This run uses the IHP SG13G2 PDK with a modified .lib file. The gates' delay, capacitance and power values were changed, so the results differ from those of the original IHP SG13G2. The other PDK files (.lef, .gds, wire RC) are unchanged.

$ cat src/rtl/mem_port_arbiter.sv
// Round-robin arbiter sharing one memory port between fetch (port 0) and load/store (port 1).
// Latency: accept edge k -> mem_valid from k+1 -> done one cycle after mem_ready (min 2 cycles).
// Backpressure: gnt is low while a transaction is outstanding; an optional BUSY timeout is enabled by ARB_TIMEOUT_EN.
module mem_port_arbiter #(
    parameter int DATA_W  = 32,
    parameter int ADDR_W  = 32,
    parameter int TIMEOUT = 16
) (
    input  logic              clk,
    input  logic              rst_n,
    input  logic              req0,
    input  logic              req1,
    input  logic [ADDR_W-1:0] addr0,
    input  logic [ADDR_W-1:0] addr1,
    input  logic [DATA_W-1:0] wdata0,
    input  logic [DATA_W-1:0] wdata1,
    input  logic              we0,
    input  logic              we1,
    output logic              gnt0,
    output logic              gnt1,
    output logic              done0,
    output logic              done1,
    output logic              err0,
    output logic              err1,
    output logic [DATA_W-1:0] rdata,
    output logic              owner_sel,
    output logic              busy,
    output logic              mem_valid,
    output logic [ADDR_W-1:0] mem_addr,
    output logic [DATA_W-1:0] mem_wdata,
    output logic              mem_we,
    input  logic              mem_ready,
    input  logic [DATA_W-1:0] mem_rdata
);

    typedef enum logic {
        IDLE = 1'b0,
        BUSY = 1'b1
    } state_t;

    state_t state;
    // Port served most recently; a tie goes to the other one.
    logic   last_grant;

    // Reject impossible timeout settings at elaboration time.
    generate
        if (TIMEOUT < 2 || TIMEOUT > 65535) begin : g_bad_timeout
            $error("mem_port_arbiter: TIMEOUT must be in 2..65535");
        end
    endgenerate

`ifdef ARB_TIMEOUT_EN
    localparam int CW = $clog2(TIMEOUT);
    localparam logic [CW-1:0] CNT_MAX = CW'(TIMEOUT - 1);
    // BUSY cycles seen so far without mem_ready.
    logic [CW-1:0] to_cnt;
`else
    assign err0 = 1'b0;
    assign err1 = 1'b0;
`endif

    // Grants only in IDLE; round-robin on a tie.
    assign gnt0 = (state == IDLE) & req0 & (~req1 | last_grant);
    assign gnt1 = (state == IDLE) & req1 & (~req0 | ~last_grant);
    assign busy = (state == BUSY);

    // Arbitration FSM: latch winner's command, hold it until completion, then pulse done.
    always_ff @(posedge clk or negedge rst_n) begin
        if (!rst_n) begin
            state      <= IDLE;
            last_grant <= 1'b1;
            owner_sel  <= 1'b0;
            mem_valid  <= 1'b0;
            mem_addr   <= '0;
            mem_wdata  <= '0;
            mem_we     <= 1'b0;
            rdata      <= '0;
            done0      <= 1'b0;
            done1      <= 1'b0;
`ifdef ARB_TIMEOUT_EN
            err0       <= 1'b0;
            err1       <= 1'b0;
            to_cnt     <= '0;
`endif
        end else begin
            done0 <= 1'b0;
            done1 <= 1'b0;
`ifdef ARB_TIMEOUT_EN
            err0  <= 1'b0;
            err1  <= 1'b0;
`endif
            case (state)
                IDLE: begin
                    if (gnt0 || gnt1) begin
                        mem_addr   <= gnt1 ? addr1  : addr0;
                        mem_wdata  <= gnt1 ? wdata1 : wdata0;
                        mem_we     <= gnt1 ? we1    : we0;
                        owner_sel  <= gnt1;
                        last_grant <= gnt1;
                        mem_valid  <= 1'b1;
                        state      <= BUSY;
`ifdef ARB_TIMEOUT_EN
                        to_cnt     <= '0;
`endif
                    end
                end
                BUSY: begin
                    if (mem_ready) begin
                        // Writes return zero so rdata never shows stale bus data.
                        rdata     <= mem_we ? '0 : mem_rdata;
                        done0     <= ~owner_sel;
                        done1     <= owner_sel;
                        mem_valid <= 1'b0;
                        state     <= IDLE;
                    end
`ifdef ARB_TIMEOUT_EN
                    else if (to_cnt == CNT_MAX) begin
                        rdata     <= '0;
                        done0     <= ~owner_sel;
                        done1     <= owner_sel;
                        err0      <= ~owner_sel;
                        err1      <= owner_sel;
                        mem_valid <= 1'b0;
                        state     <= IDLE;
                    end else begin
                        to_cnt <= to_cnt + 1'b1;
                    end
`endif
                end
                default: state <= IDLE;
            endcase
        end
    end

endmodule

$ cat config.mk
export PLATFORM = ihp-sg13g2
export DESIGN_NAME = mem_port_arbiter
export DESIGN_NICKNAME = d
export VERILOG_FILES = /design/src/rtl/mem_port_arbiter.sv
export SDC_FILE = /design/constraint.sdc
export NUM_CORES = 1
export LEC_CHECK = 0
export BUFFER_PORTS_ARGS = -buffer_cell sg13g2_buf_4
export CAP_MARGIN = 20
export CORE_ASPECT_RATIO = 1.5
export CORE_UTILIZATION = 41
export DETAILED_ROUTE_END_ITERATION = 10
export GPL_TIMING_DRIVEN = 0
export LIB_FILES = /design/modified/sg13g2_stdcell_typ_1p20V_25C.lib
export PLACE_DENSITY = 0.72
export SYNTH_ARGS = -nofsm -noshare
export SYNTH_HDL_FRONTEND = slang
export SYNTH_SLANG_ARGS = --single-unit
$ cat constraint.sdc
create_clock -name clk -period 1.4 [get_ports clk]
set_input_delay 0.14 -clock clk [delete_from_list [all_inputs] [get_ports clk]]
set_output_delay 0.14 -clock clk [all_outputs]
set_load 0.02 [all_outputs]
$ cat ihp-sg13g2_excerpts/config.mk
# From ihp-sg13g2/config.mk (excerpt)
# The design's config.mk overrides what is set with ?=.
export DONT_USE_CELLS += \
sg13g2_lgcp_1 \
sg13g2_sighold \
sg13g2_slgcp_1 \
sg13g2_dfrbp_2
export CORE_MARGIN ?= 17.5
export PLACE_DENSITY ?= 0.65
export MIN_ROUTING_LAYER    ?= Metal2
export MAX_ROUTING_LAYER    ?= Metal5
$ cat ihp-sg13g2_excerpts/tech.lef
# From ihp-sg13g2/lef/sg13g2_tech.lef (excerpt)
LAYER Metal2
  TYPE ROUTING ;
  DIRECTION VERTICAL ;
  PITCH 0.48 ;
  WIDTH 0.20 ;
END Metal2
LAYER Metal3
  TYPE ROUTING ;
  DIRECTION HORIZONTAL ;
  PITCH 0.42 ;
  WIDTH 0.20 ;
END Metal3
LAYER Metal4
  TYPE ROUTING ;
  DIRECTION VERTICAL ;
  PITCH 0.48 ;
  WIDTH 0.20 ;
END Metal4
LAYER Metal5
  TYPE ROUTING ;
  DIRECTION HORIZONTAL ;
  PITCH 0.42 ;
  WIDTH 0.20 ;
END Metal5
# From ihp-sg13g2/lef/sg13g2_stdcell.lef (excerpt)
SITE CoreSite
  CLASS CORE ;
  SIZE 0.48 BY 3.78 ;
END CoreSite
$ cat ihp-sg13g2_excerpts/setRC.tcl
# From ihp-sg13g2/setRC.tcl (excerpt)
# kohm/um and pF/um, for estimates until the routed wires are extracted.
set_layer_rc -layer Metal2 -resistance 2.53519E-03 -capacitance 1.69121E-04
set_layer_rc -layer Metal3 -resistance 1.54329E-03 -capacitance 1.82832E-04
set_layer_rc -layer Metal4 -resistance 6.31424E-04 -capacitance 1.66454E-04
set_layer_rc -layer Metal5 -resistance 6.84051E-04 -capacitance 8.57431E-05
set_wire_rc -signal -resistance 2.07259E-03 -capacitance 1.73072E-04
set_wire_rc -clock -resistance 2.48603E-03 -capacitance 1.44812E-04
$ cat ihp-sg13g2_excerpts/modified/cells.lib
/* modified .lib: these are not the original PDK's values */
/* An excerpt, not the whole library; the values are the modified ones that the flow read. It holds,
   for a selection of cell families, the type with the most total area after synthesis of run 1. It
   also covers part of the worst setup path after layout of run 1. Delay tables are given for some
   arcs of that path, cut to the rows and columns near its slews and loads. The other tables are
   samples, cut to their first index points. Other cells, attributes and tables are omitted. */
/* /design/modified/sg13g2_stdcell_typ_1p20V_25C.lib (modified) */
library (sg13g2_stdcell_typ_1p20V_25C) {
  delay_model : table_lookup;
  capacitive_load_unit (1,pf);
  leakage_power_unit : "1pW";
  time_unit : "1ns";
  voltage_unit : "1V";
  nom_voltage : 1.2;
  power_lut_template (POWER_7x7ds1) {
    variable_1 : input_transition_time;
    variable_2 : total_output_net_capacitance;
  }
  lu_table_template (TIMING_DELAY_7x7ds1) {
    variable_1 : input_net_transition;
    variable_2 : total_output_net_capacitance;
  }
  power_lut_template (passive_POWER_7x1ds1) {
    variable_1 : input_transition_time;
  }
  cell (sg13g2_a221oi_1) {
    area : 14.5152;
    cell_leakage_power : 178.377;
    pin (Y) {
      direction : "output";
      function : "!((A1*A2)+(B1*B2)+C1)";
      timing () {
        related_pin : "A1";
        timing_sense : negative_unate;
        timing_type : combinational;
        cell_rise (TIMING_DELAY_7x7ds1) {
          index_1 ("0.0186, 0.0966, 0.174");
          index_2 ("0.001, 0.0234");
          values ( \
            "0.124944, 0.3596", \
            "0.15811, 0.395226", \
            "0.181129, 0.422081" \
          );
        }
      }
    }
    pin (A1) {
      direction : "input";
      capacitance : 0.00275889;
    }
    pin (A2) {
      direction : "input";
      capacitance : 0.0027923;
    }
    pin (B1) {
      direction : "input";
      capacitance : 0.00271981;
    }
    pin (B2) {
      direction : "input";
      capacitance : 0.00280915;
    }
    pin (C1) {
      direction : "input";
      capacitance : 0.00265599;
    }
  }
  cell (sg13g2_and2_2) {
    area : 10.8864;
    pin (X) {
      direction : "output";
      function : "(A*B)";
      timing () {
        related_pin : "A";
        timing_sense : positive_unate;
        timing_type : combinational;
        cell_rise (TIMING_DELAY_7x7ds1) {
          index_1 ("0.0186, 0.0966");
          index_2 ("0.001, 0.0468");
          values ( \
            "0.109167, 0.212676", \
            "0.157528, 0.262156" \
          );
        }
      }
    }
    pin (A) {
      direction : "input";
      capacitance : 0.003351;
    }
    pin (B) {
      direction : "input";
      capacitance : 0.00337025;
    }
  }
  cell (sg13g2_and3_1) {
    area : 12.7008;
    cell_leakage_power : 331.456;
    pin (X) {
      direction : "output";
      function : "(A*B*C)";
    }
    pin (A) {
      direction : "input";
      capacitance : 0.00334715;
    }
    pin (B) {
      direction : "input";
      capacitance : 0.00331902;
    }
    pin (C) {
      direction : "input";
      capacitance : 0.00332967;
    }
  }
  cell (sg13g2_buf_16) {
    area : 45.36;
    pin (X) {
      direction : "output";
      function : "A";
      timing () {
        related_pin : "A";
        timing_sense : positive_unate;
        timing_type : combinational;
        cell_rise (TIMING_DELAY_7x7ds1) {
          index_1 ("0.0186, 0.0966");
          index_2 ("0.001, 0.3744");
          values ( \
            "0.0576487, 0.13384", \
            "0.0964183, 0.173839" \
          );
        }
        cell_fall (TIMING_DELAY_7x7ds1) {
          index_1 ("0.0186, 0.0966, 0.174");
          index_2 ("0.001, 0.3744");
          values ( \
            "0.0650166, 0.133447", \
            "0.103162, 0.172925", \
            "0.128488, 0.200355" \
          );
        }
      }
    }
    pin (A) {
      direction : "input";
      capacitance : 0.0177319;
    }
  }
  cell (sg13g2_buf_8) {
    area : 23.5872;
    cell_leakage_power : 796.593;
    pin (X) {
      direction : "output";
      function : "A";
      timing () {
        related_pin : "A";
        timing_sense : positive_unate;
        timing_type : combinational;
        cell_rise (TIMING_DELAY_7x7ds1) {
          index_1 ("0.0186, 0.0966, 0.174");
          index_2 ("0.001, 0.1872, 0.312");
          values ( \
            "0.0575465, 0.132572, 0.177755", \
            "0.0964889, 0.172726, 0.217755", \
            "0.121824, 0.200084, 0.245016" \
          );
        }
        cell_fall (TIMING_DELAY_7x7ds1) {
          index_1 ("0.0186, 0.0966");
          index_2 ("0.001, 0.1872");
          values ( \
            "0.064932, 0.132442", \
            "0.103204, 0.17196" \
          );
        }
      }
    }
    pin (A) {
      direction : "input";
      capacitance : 0.00890841;
    }
  }
  cell (sg13g2_dfrbpq_1) {
    area : 48.9888;
    cell_leakage_power : 1026.14;
    pin (Q) {
      direction : "output";
      function : "IQ";
    }
    pin (CLK) {
      direction : "input";
      capacitance : 0.0025758;
      internal_power () {
        rise_power (passive_POWER_7x1ds1) {
          index_1 ("0.0186, 0.0966, 0.174");
          values ( \
            "0.0150236, 0.0144983, 0.0145342" \
          );
        }
      }
    }
    pin (D) {
      direction : "input";
      capacitance : 0.00132025;
    }
    pin (RESET_B) {
      direction : "input";
      capacitance : 0.00473059;
    }
    ff (IQ,IQN) {
      clear : "RESET_B'";
      clocked_on : "CLK";
      next_state : "D";
    }
  }
  cell (sg13g2_dfrbpq_2) {
    area : 50.8032;
    pin (Q) {
      direction : "output";
      function : "IQ";
      timing () {
        related_pin : "CLK";
        timing_sense : non_unate;
        timing_type : rising_edge;
        cell_fall (TIMING_DELAY_7x7ds1) {
          index_1 ("0.0186, 0.0966, 0.174");
          index_2 ("0.001, 0.0468");
          values ( \
            "0.161792, 0.222294", \
            "0.198242, 0.258674", \
            "0.222797, 0.283224" \
          );
        }
      }
    }
    pin (CLK) {
      direction : "input";
      capacitance : 0.00258453;
    }
    pin (D) {
      direction : "input";
      capacitance : 0.00132365;
    }
    pin (RESET_B) {
      direction : "input";
      capacitance : 0.00477157;
    }
    ff (IQ,IQN) {
      clear : "RESET_B'";
      clocked_on : "CLK";
      next_state : "D";
    }
  }
  cell (sg13g2_inv_1) {
    area : 5.4432;
    cell_leakage_power : 104.585;
    pin (Y) {
      direction : "output";
      function : "!(A)";
      timing () {
        related_pin : "A";
        timing_sense : negative_unate;
        timing_type : combinational;
        cell_rise (TIMING_DELAY_7x7ds1) {
          index_1 ("0.0186, 0.0966");
          index_2 ("0.001, 0.0234, 0.039");
          values ( \
            "0.0277623, 0.114611, 0.172985", \
            "0.0537751, 0.171962, 0.232662" \
          );
        }
      }
    }
    pin (A) {
      direction : "input";
      capacitance : 0.00266673;
    }
  }
  cell (sg13g2_nand3_1) {
    area : 9.072;
    cell_leakage_power : 129.034;
    pin (Y) {
      direction : "output";
      function : "!(A*B*C)";
      timing () {
        related_pin : "A";
        timing_sense : negative_unate;
        timing_type : combinational;
        cell_rise (TIMING_DELAY_7x7ds1) {
          index_1 ("0.0186, 0.0966");
          index_2 ("0.001, 0.0234");
          values ( \
            "0.0353537, 0.123354", \
            "0.068026, 0.182668" \
          );
        }
      }
      internal_power () {
        related_pin : "C";
        rise_power (POWER_7x7ds1) {
          index_1 ("0.0186, 0.0966");
          index_2 ("0.001, 0.0234, 0.039");
          values ( \
            "0.00288718, 0.00290181, 0.00285318", \
            "0.00262654, 0.00277083, 0.00276371" \
          );
        }
      }
    }
    pin (A) {
      direction : "input";
      capacitance : 0.00345572;
    }
    pin (B) {
      direction : "input";
      capacitance : 0.00361139;
    }
    pin (C) {
      direction : "input";
      capacitance : 0.003575;
    }
  }
  cell (sg13g2_nor2b_2) {
    area : 12.7008;
    pin (Y) {
      direction : "output";
      function : "!(A+!B_N)";
      timing () {
        related_pin : "A";
        timing_sense : negative_unate;
        timing_type : combinational;
        cell_rise (TIMING_DELAY_7x7ds1) {
          index_1 ("0.0186, 0.0966");
          index_2 ("0.001, 0.0468");
          values ( \
            "0.0543778, 0.295445", \
            "0.0908104, 0.35797" \
          );
        }
      }
    }
    pin (A) {
      direction : "input";
      capacitance : 0.00760001;
    }
    pin (B_N) {
      direction : "input";
      capacitance : 0.00359183;
    }
  }
  cell (sg13g2_nor4_1) {
    area : 10.8864;
    cell_leakage_power : 159.619;
    pin (Y) {
      direction : "output";
      function : "!(A+B+C+D)";
    }
    pin (A) {
      direction : "input";
      capacitance : 0.00400224;
    }
    pin (B) {
      direction : "input";
      capacitance : 0.00402402;
    }
    pin (C) {
      direction : "input";
      capacitance : 0.00398292;
    }
    pin (D) {
      direction : "input";
      capacitance : 0.00379567;
    }
  }
  cell (sg13g2_o21ai_1) {
    area : 9.072;
    cell_leakage_power : 141.837;
    pin (Y) {
      direction : "output";
      function : "!((A1+A2)*B1)";
      timing () {
        related_pin : "A1";
        timing_sense : negative_unate;
        timing_type : combinational;
        cell_rise (TIMING_DELAY_7x7ds1) {
          index_1 ("0.0186, 0.0966");
          index_2 ("0.001, 0.0234, 0.039");
          values ( \
            "0.0895676, 0.29966, 0.443519", \
            "0.127767, 0.343083, 0.48732" \
          );
        }
      }
      internal_power () {
        related_pin : "B1";
        rise_power (POWER_7x7ds1) {
          index_1 ("0.0186, 0.0966, 0.174");
          index_2 ("0.001, 0.0234, 0.039");
          values ( \
            "0.00186423, 0.00242956, 0.00242117", \
            "0.00169541, 0.00216974, 0.00221264", \
            "0.00185863, 0.00201051, 0.0021606" \
          );
        }
      }
    }
    pin (A1) {
      direction : "input";
      capacitance : 0.00441673;
    }
    pin (A2) {
      direction : "input";
      capacitance : 0.00437619;
    }
    pin (B1) {
      direction : "input";
      capacitance : 0.00420462;
    }
  }
  cell (sg13g2_or2_1) {
    area : 9.072;
    cell_leakage_power : 175.789;
    pin (X) {
      direction : "output";
      function : "(A+B)";
      timing () {
        related_pin : "A";
        timing_sense : positive_unate;
        timing_type : combinational;
        cell_rise (TIMING_DELAY_7x7ds1) {
          index_1 ("0.0186, 0.0966");
          index_2 ("0.001, 0.0234");
          values ( \
            "0.0569304, 0.123564", \
            "0.0944657, 0.161628" \
          );
        }
      }
    }
    pin (A) {
      direction : "input";
      capacitance : 0.00308594;
    }
    pin (B) {
      direction : "input";
      capacitance : 0.0028714;
    }
  }
  cell (sg13g2_tielo) {
    area : 7.2576;
    cell_leakage_power : 72.31;
    pin (L_LO) {
      direction : "output";
      function : "0";
    }
  }
}
# results with the modified .lib
* Cells and area after synthesis of run 1, for the excerpt's cell types
** Cells by type
- dfrbpq_1 :: count 103, area 5045.8 um^2
- nand3_1 :: count 186, area 1687.4 um^2
- o21ai_1 :: count 95, area 861.8 um^2
- buf_8 :: count 21, area 495.3 um^2
- a221oi_1 :: count 3, area 43.5 um^2
- nor4_1 :: count 3, area 32.7 um^2
- nor2b_2 :: count 2, area 25.4 um^2
- inv_1 :: count 4, area 21.8 um^2
- and3_1 :: count 1, area 12.7 um^2
- or2_1 :: count 1, area 9.1 um^2
- tielo :: count 1, area 7.3 um^2
- other types (14) :: count 116, area 997.9 um^2
- all cells :: count 536, area 9240.7 um^2

* Cell delays on the worst setup path of the routed design of run 1
Loads are pin plus wire capacitance. Wire resistance can move a delay away from a plain table lookup.
** Launch
- Path kind :: reg-to-output
- Launch clock arrival :: 0.3107 ns
** Arc by arc
- dfrbpq_2 :: pins CLK to Q, edge in and out rise to fall, input wire delay 0.0000 ns, slew at the input 0.0310 ns, fanout 3, output load 0.0225 pF, cell delay 0.1958 ns, output arrival 0.5064 ns
- buf_8 :: pins A to X, edge in and out fall to fall, input wire delay 0.0004 ns, slew at the input 0.0456 ns, fanout 2, output load 0.0219 pF, cell delay 0.0857 ns, output arrival 0.5926 ns
- buf_16 :: pins A to X, edge in and out fall to fall, input wire delay 0.0002 ns, slew at the input 0.0250 ns, fanout 6, output load 0.0364 pF, cell delay 0.0746 ns, output arrival 0.6674 ns
- nor2b_2 :: pins A to Y, edge in and out fall to rise, input wire delay 0.0003 ns, slew at the input 0.0234 ns, fanout 1, output load 0.0105 pF, cell delay 0.1071 ns, output arrival 0.7747 ns
- buf_8 :: pins A to X, edge in and out rise to rise, input wire delay 0.0001 ns, slew at the input 0.1060 ns, fanout 2, output load 0.0242 pF, cell delay 0.1090 ns, output arrival 0.8839 ns
- buf_16 :: pins A to X, edge in and out rise to rise, input wire delay 0.0003 ns, slew at the input 0.0299 ns, fanout 8, output load 0.0825 pF, cell delay 0.0796 ns, output arrival 0.9638 ns
- and2_2 :: pins A to X, edge in and out rise to rise, input wire delay 0.0004 ns, slew at the input 0.0345 ns, fanout 2, output load 0.0165 pF, cell delay 0.1540 ns, output arrival 1.1182 ns
- buf_8 :: pins A to X, edge in and out rise to rise, input wire delay 0.0002 ns, slew at the input 0.0684 ns, fanout 1, output load 0.0278 pF, cell delay 0.0932 ns, output arrival 1.2116 ns
** At the end point
- Arrival :: 1.2121 ns
- Data required time :: 1.2600 ns
- Setup slack :: 0.0479 ns

# results with the modified .lib
==> results of run 1 <==
==> per-stage QoR <==
stage               cells  cell area, um^2  total power [mW]
finish                909            14700              16.0
global route          909            14700              16.6
CTS                   907            14600              16.0
detailed placement    876            13700              12.8
global placement      807            13200              12.6
floorplan             537             9250              10.1
==> state kept, by name (all words and copies together) (netlist names) <==
name / flops
mem_addr: 32
mem_wdata: 32
rdata: 32
busy: 1
done0: 1
done1: 1
last_grant: 1
mem_valid: 1
mem_we: 1
owner_sel: 1
==> logic make-up after synthesis <==
| family | share of synthesized area (%) |
|---|---|
| AO/OA/AOI/OAI | 10.1 |
| buffers and inverters | 9.52 |
| flip-flops | 54.6 |
| other | 0.0785 |
| AND/OR/NAND/NOR | 25.7 |
==> critical path, delay by kind of cell, from the launching register on <==
kind | cells | cell delay, ns
simple gates | 2 | 0.26
buf+inv | 5 | 0.44
flops | 1 | 0.20
==> path summary, 6_finish.rpt <==
path / startpoint / endpoint / slack [ns] / cells past startpoint
setup reg to reg: busy / mem_addr[3] / 0.11 / 9
hold reg to reg: rdata[11] / rdata[11] / 0.32 / 2
min in group asynchronous: rst_n / mem_addr[17] / 0.34 / 3
max in group asynchronous: rst_n / mem_addr[26] / 0.48 / 5
hold / removal: mem_rdata[17] / rdata[17] / 0.05 / 3
setup / recovery: busy / gnt0 / 0.05 / 7
==> area by class of cell <==
type                    count  area share, %
flip-flops and latches    103           34.3
repair buffers            346           31.4
multi-input cells         370           22.6
plain buffers              56           5.71
clock buffers              26           5.65
inverters                   6          0.271
tie cells                   2         0.0987
==> synthesized netlist by cell type (all sizes together) (3+ instances only) <==
master	instances
nand2	53
dfrbpq	103
nand2b	17
nor4	3
buf	56
o21ai	95
a221oi	3
nor2b	3
nor3	3
nand3	186
inv	6
==> power breakdown <==
part / total (mW) / internal, mW / switching [mW]
combinational: 4.90 / 2.61 / 2.29
sequential: 7.98 / 7.51 / 0.468
clock: 3.14 / 2.26 / 0.885
==> per-layer routing <==
metal	vias to the layer above	global-route usage [%]
Metal5	-	0
Metal2	2518	28.7
Metal1	2704	-
Metal3	128	16.9
Metal4	2	0.382
==> repair_timing <==
action,CTS,global route
setup buffers,4,2
hold endpoints to repair,1,0
hold buffers,1,0
pin swaps,0,3
endpoints found under the setup margin,94,54
gates resized for setup,14,19
==> reports/results.txt, run 1 <==
Worst Tran Pin Value: 0.348 ns
Die H: 219 um
Io pins: 273
Failing checks: max-fanout violations
Port Buffers: 270
Diodes inserted: 0
ANT nets after route: 0
Metal4 wire length: 814 um
Max-fanout violation count: 1
Post-synth top area share: 54.6%
Max-cap viol count: 0
Routed Metal3 length: 12.7 mm
Area taken by multi-input logic gates: 3320 um^2
Crit Path Class: flip-flop to primary output
Max VDD drop: 19.1 mV
Worst setup SP type: flip-flop
Most frequent cells in the layout: buf_4 (277), nand3_1 (186), dfrbpq_1 (102), o21ai_1 (95), buf_1 (61)
Fin Hold WS: 0.0493 ns
Endpoints failing setup: 0
Count of final max-slew check failures: 0
1st-pass router iterations: 4
Clock sinks: 103
Worst stage delay on the critical path: 0.20 ns
Tmin final: 1.35 ns
Gr ovfl total: 0
Share of cells above drive strength 1: 41.4%
Initial Util: 41.8%
Synth area leaders: dfrbpq_1 (55%), nand3_1 (18%), o21ai_1 (9.3%), buf_8 (5.4%), nand2_1 (4.0%)
Skew final: 0.00590 ns
CTS tree: done
Via count of the first global-routing pass: 5607
Largest net degree at the start of global routing: 17
Storage cell area: 5050 um^2
Fillers: 1055
TAP cells: 0
Sequential fraction of the synthesis area: 54.6%
#FFs+latches synth: 103
GPL Wtd Cong: 0.616
Clk Latency, worst-skew pair: 0.31 ns
Reg clk slew, reported paths: 0.03 ns
CP Data Required Time: 1.26 ns
Largest area contributor in the netlist: dfrbpq_1
DR vias/cell: 5.89
Metal2 Wirelength: 15.9 mm
Die area: 34500 um^2
Post-Syn Area per Cell: 17.2 um^2
Worst path most repeated cell: buf_8
Final nets: 1069
Final hold violation count: 0
Maximum clock path buffer count: 2
Final wirelength: 29.4 mm
DR WL/cell: 32.4 um
DRC violation count after routing: 0
Core Rows: 48
P_leak: 800 nW
Yosys warnings: 1
Pre-CTS setup slack: -0.474 ns
Via count: 5352
Worst hold path type: input pin to flip-flop
Crit path DAT: 1.21 ns
Most used DFF post-synth: dfrbpq_1
Initial antenna violation count: 0
Overall Global Routing Usage: 11.2%
Critical Path Sink Type: primary output
FMAX: 740 MHz
Tcrit/Tclk final: 96.6%
H-Tree Depth: 4
Power Dens Cells: 1090 nW/um^2
Cell area after synthesis: 9240 um^2
First-pass GRT wire length: 43.0 mm
RSZ-0062 raised after global routing: true
Max-Slew Margin vs Limit: 86.1%
Uppermost layer routed: Metal5
Final design utilization: 66.5%
Setup_tns: 0 ns
Status: finished, violations left
Placeable Area: 22100 um^2
Num CTS Buffers: 17
CP Max Fanout: 8
Syn Inst Count: 536
Die width: 158 um
CP Cell Sequence: buf_8 -> buf_16 -> nor2b_2 -> buf_8 -> buf_16 -> and2_2 -> buf_8
Area grow syn2layout: 59.2%
Unique cell type count in the Yosys netlist: 25
DP Wirelength: 24.5 mm
Final worst slack: 0.0479 ns
Clock root buffer: buf_8
Initial DRC Count: 284
Most common cell after layout, fill and taps aside: buf_4
Highest-delay cell along the critical path: dfrbpq_2
Note: power is estimated with default switching activity, not from simulation.
==> inputs of run 2 (changes only) <==
SETUP_SLACK_MARGIN = 0.3   (was not set)
# results with the modified .lib
==> reports/results.txt, run 2 (synthesized netlist as in run 1, its figures left out) <==
Die width: 158 um
Worst hold path type: input pin to flip-flop
CP Data Required Time: 1.26 ns
CTS tree: done
Clk Latency, worst-skew pair: 0.31 ns
TAP cells: 0
Crit path DAT: 1.17 ns
Power Dens Cells: 1040 nW/um^2
Crit Path Class: flip-flop to primary output
GPL Wtd Cong: 0.616
Final hold violation count: 0
Initial Util: 41.8%
Tmin final: 1.31 ns
First-pass GRT wire length: 44.1 mm
Clock root buffer: buf_8
Endpoints failing setup: 0
Placed insts: 876
Final wirelength: 30.7 mm
Num CTS Buffers: 17
Skew final: 0.00647 ns
Final design utilization: 73.8%
Reg clk slew, reported paths: 0.03 ns
Count of final max-slew check failures: 0
Pre-CTS setup slack: -0.474 ns
Io pins: 273
Die H: 219 um
Core Rows: 48
Failing checks: max-fanout violations
Port Buffers: 270
1st-pass router iterations: 4
Max-cap viol count: 0
ANT nets after route: 0
Initial antenna violation count: 0
DR vias/cell: 5.88
Routed Metal3 length: 13.0 mm
RSZ-0062 raised after global routing: true
CP Max Fanout: 3
Non-Filler Instances: 934
Worst Tran Pin Value: 0.441 ns
Overall Global Routing Usage: 11.5%
DP Wirelength: 24.5 mm
Largest regs: mem_addr: 32 flops, mem_wdata: 32 flops, rdata: 32 flops
Most frequent cells in the layout: buf_4 (281), nand3_1 (186), dfrbpq_1 (102), o21ai_1 (95)
Gr ovfl total: 0
Area grow syn2layout: 76.7%
Max VDD drop: 19.3 mV
Via count: 5495
Initial DRC Count: 318
DR WL/cell: 32.8 um
Worst setup SP type: flip-flop
Status: finished, violations left
Metal4 wire length: 1.02 mm
Clock sinks: 103
H-Tree Depth: 4
DRC violation count after routing: 0
Tcrit/Tclk final: 93.4%
Final worst slack: 0.0917 ns
Setup_tns: 0 ns
Critical Path Sink Type: primary output
Share of cells above drive strength 1: 47.9%
FMAX: 764 MHz
Placeable Area: 22100 um^2
Most common cell after layout, fill and taps aside: buf_4
Die area: 34500 um^2
Via count of the first global-routing pass: 5716
P_leak: 737 nW
Fillers: 914
Diodes inserted: 0
Largest net degree at the start of global routing: 17
Metal2 Wirelength: 16.6 mm
Max-Slew Margin vs Limit: 82.4%
Max-fanout violation count: 1
Final nets: 1094
Maximum clock path buffer count: 2
run 2: area by class of cell:
class                   count  area, um^2  area share [%]
plain buffers              56        1090            6.65
tie cells                   2        14.5          0.0889
repair buffers            371        5880            36.0
multi-input cells         370        3430            21.0
clock buffers              26         831            5.09
flip-flops and latches    103        5050            30.9
inverters                   6        39.9           0.244
run 2: worst paths after layout:
check	start	to	slack (ns)	depth (start not counted)
worst max-delay path	busy	gnt0	0.09	7
worst min-delay path	mem_rdata[30]	rdata[30]	0.05	3
worst max register to register	busy	mem_wdata[25]	0.14	12
worst min register to register	rdata[11]	rdata[11]	0.32	2
max in group asynchronous	rst_n	mem_addr[26]	0.50	5
min in group asynchronous	rst_n	mem_addr[17]	0.33	3
run 2: layer usage:
metal / up-vias / track usage, % / part of all wire [%]
Metal1: 2763 / - / -
Metal2: 2597 / 29.5 / 54
Metal3: 135 / 17.2 / 42
Metal4: 0 / 0.483 / 3.3
Metal5: - / 0 / 0
run 2: timing repair:
item,4_1_cts,5_1_grt
hold buffers,1,0
setup buffers,21,10
pin swaps,76,57
endpoints found under the setup margin,105,103
resized for setup,137,67
endpoints found under the hold margin,1,0
run 2: worst max-delay path, stage by stage, from the launching register on:
cell	delay [ns]
dfrbpq_2	0.19
buf_8	0.08
buf_16	0.07
nor2b_2	0.10
buf_8	0.11
buf_16	0.07
and2_2	0.14
buf_8	0.09
run 2: per-stage QoR:
stage | power [mW] | hold slack, ns | cell area [um^2]
after floorplan | 10.1 | 0.226 | 9250
after global placement | 12.6 | 0.310 | 13200
after detailed placement | 12.8 | 0.314 | 13700
after CTS | 16.6 | 0.0273 | 15600
after global routing | 17.5 | 0.0217 | 16300
final | 17.0 | 0.0503 | 16300
run 2: where the power goes:
part / internal [mW] / total, mW / switching (mW)
registers: 7.51 / 8.01 / 0.500
logic: 3.38 / 5.84 / 2.46
clock network: 2.26 / 3.14 / 0.883
==> inputs of run 3 (changes only) <==
CORE_UTILIZATION = 52   (was 41)
PLACE_DENSITY = 0.88   (was 0.72)
RECOVER_POWER = 50   (was not set)
# results with the modified .lib
==> reports/results.txt, run 3 (synthesized netlist as in run 1, its figures left out) <==
Design Area, Final: 15900 um^2
Worst stage delay on the critical path: 0.24 ns
Overall Global Routing Usage: 17.0%
Die width: 144 um
Share of cells above drive strength 1: 39.8%
Reg2Reg Depth: 9
Worst hold path type: input pin to flip-flop
Final worst slack: -0.0739 ns
Crit path DAT: 1.60 ns
Initial Util: 53.7%
Metal2 Wirelength: 20.9 mm
DR vias/cell: 7.41
Diodes inserted: 0
DR WL/cell: 45.4 um
Power Dens Cells: 1070 nW/um^2
Reg2reg end: rdata[0]
Die area: 28500 um^2
Hold Crit Endpoint: done1
Maximum clock path buffer count: 2
ANT nets after route: 0
Max-fanout violation count: 1
1st-pass router iterations: 5
Routed Metal3 length: 15.8 mm
Largest regs: mem_addr: 32 flops, mem_wdata: 32 flops, rdata: 32 flops
Fin Hold WS: 0.0387 ns
Die H: 198 um
Final nets: 1104
Placeable Area: 17200 um^2
Crit Path Class: flip-flop to flip-flop
Reg clk slew, reported paths: 0.03 ns
Clock sinks: 103
Initial antenna violation count: 0
Clk Latency, worst-skew pair: 0.32 ns
Failing checks: max-fanout violations, negative setup slack
Via count: 6992
CP Max Fanout: 8
Reg-to-reg slack, setup: -0.07 ns
Worst path most repeated cell: buf_1
Status: finished, violations left
Area grow syn2layout: 71.8%
DRC violation count after routing: 0
Skew final: 0.00567 ns
Most frequent cells in the layout: buf_4 (210), nand3_1 (186), buf_1 (112), dfrbpq_1 (101), o21ai_1 (95)
P_leak: 433 nW
FMAX: 678 MHz
CP Cell Sequence: buf_8 -> buf_16 -> buf_1 -> nand2_2 -> buf_1 -> buf_1 -> buf_2 -> buf_8 -> o21ai_1
Setup_tns: -1.10 ns
Count of final max-slew check failures: 0
Uppermost layer routed: Metal5
Critical Path Sink Type: flip-flop
Tmin final: 1.47 ns
Initial DRC Count: 794
CP Data Required Time: 1.53 ns
Storage cell area: 5050 um^2
DP Wirelength: 24.0 mm
Gr ovfl total: 0
H-Tree Depth: 4
Largest net degree at the start of global routing: 17
Max-Slew Margin vs Limit: 78.9%
Via count of the first global-routing pass: 6238
HP Start: mem_ready
Num CTS Buffers: 17
Worst setup SP type: flip-flop
First-pass GRT wire length: 52.4 mm
Fillers: 326
Max-cap viol count: 0
CTS tree: done
Worst Tran Pin Value: 0.528 ns
Final design utilization: 92.2%
Hold Path Stages: 2
Metal4 wire length: 6.04 mm
Port Buffers: 270
Max VDD drop: 23.9 mV
Core Rows: 42
RSZ-0062 raised after global routing: true
Most common cell after layout, fill and taps aside: buf_4
Area taken by multi-input logic gates: 3400 um^2
Endpoints failing setup: 32
GPL Wtd Cong: 0.605
RR Startpoint: busy
Final wirelength: 42.8 mm
Highest-delay cell along the critical path: o21ai_1
Final hold violation count: 0
Clock root buffer: buf_8
Placed cell areas: 13700 um^2
TAP cells: 0
Io pins: 273
Tcrit/Tclk final: 105%
==> run 3: power by group <==
part / total [mW] / switching (mW) / internal, mW
Combinational: 5.63 / 2.84 / 2.79
Clock: 3.24 / 0.977 / 2.26
Sequential: 8.10 / 0.582 / 7.52
==> run 3: layout make-up <==
type | count | area share [%]
Timing Repair Buffer | 381 | 34.6
Multi-Input combinational cell | 370 | 21.4
Buffer | 56 | 6.63
Sequential cell | 103 | 31.8
Tie cell | 2 | 0.0914
Clock buffer | 26 | 5.24
Inverter | 6 | 0.251
==> run 3: how the worst max path moves through the flow <==
stage               start             to  slack [ns]
detailed placement   busy    mem_addr[9]       -0.45
floorplan            busy     last_grant        0.40
global route         busy           gnt1       -0.16
finish               busy       rdata[0]       -0.07
global placement    rst_n  mem_wdata[18]        0.36
CTS                  busy           gnt0        0.07
==> run 3: per-stage QoR <==
| step | power [mW] | setup slack [ns] | std cells |
|---|---|---|---|
| floorplan | 10.1 | 0.404 | 537 |
| global placement | 12.5 | 0.358 | 807 |
| detailed placement | 12.8 | -0.454 | 875 |
| CTS | 16.7 | 0.0660 | 930 |
| global route | 17.3 | -0.158 | 944 |
| finish | 17.0 | -0.0739 | 944 |
==> run 3: timing repair <==
action	4_1_cts	5_1_grt
setup buffers	28	14
setup endpoints to repair	105	103
gates resized for setup	150	43
hold buffers	1	0
pin swaps	98	60
hold endpoints to repair	1	0
==> run 3: metal layers <==
layer | vias up | GRT usage (%)
Metal3 | 689 | 22.3
Metal5 | - | 0
Metal1 | 2785 | -
Metal2 | 3506 | 45.2
Metal4 | 12 | 2.81
==> run 3: critical path, delay by kind of cell (launching register included) <==
kind                   cells  cell delay, ns
buffers and inverters      7            0.70
and+or+nand+nor            1            0.14
AOI/OAI and AO/OA          1            0.24
DFF                        1            0.21
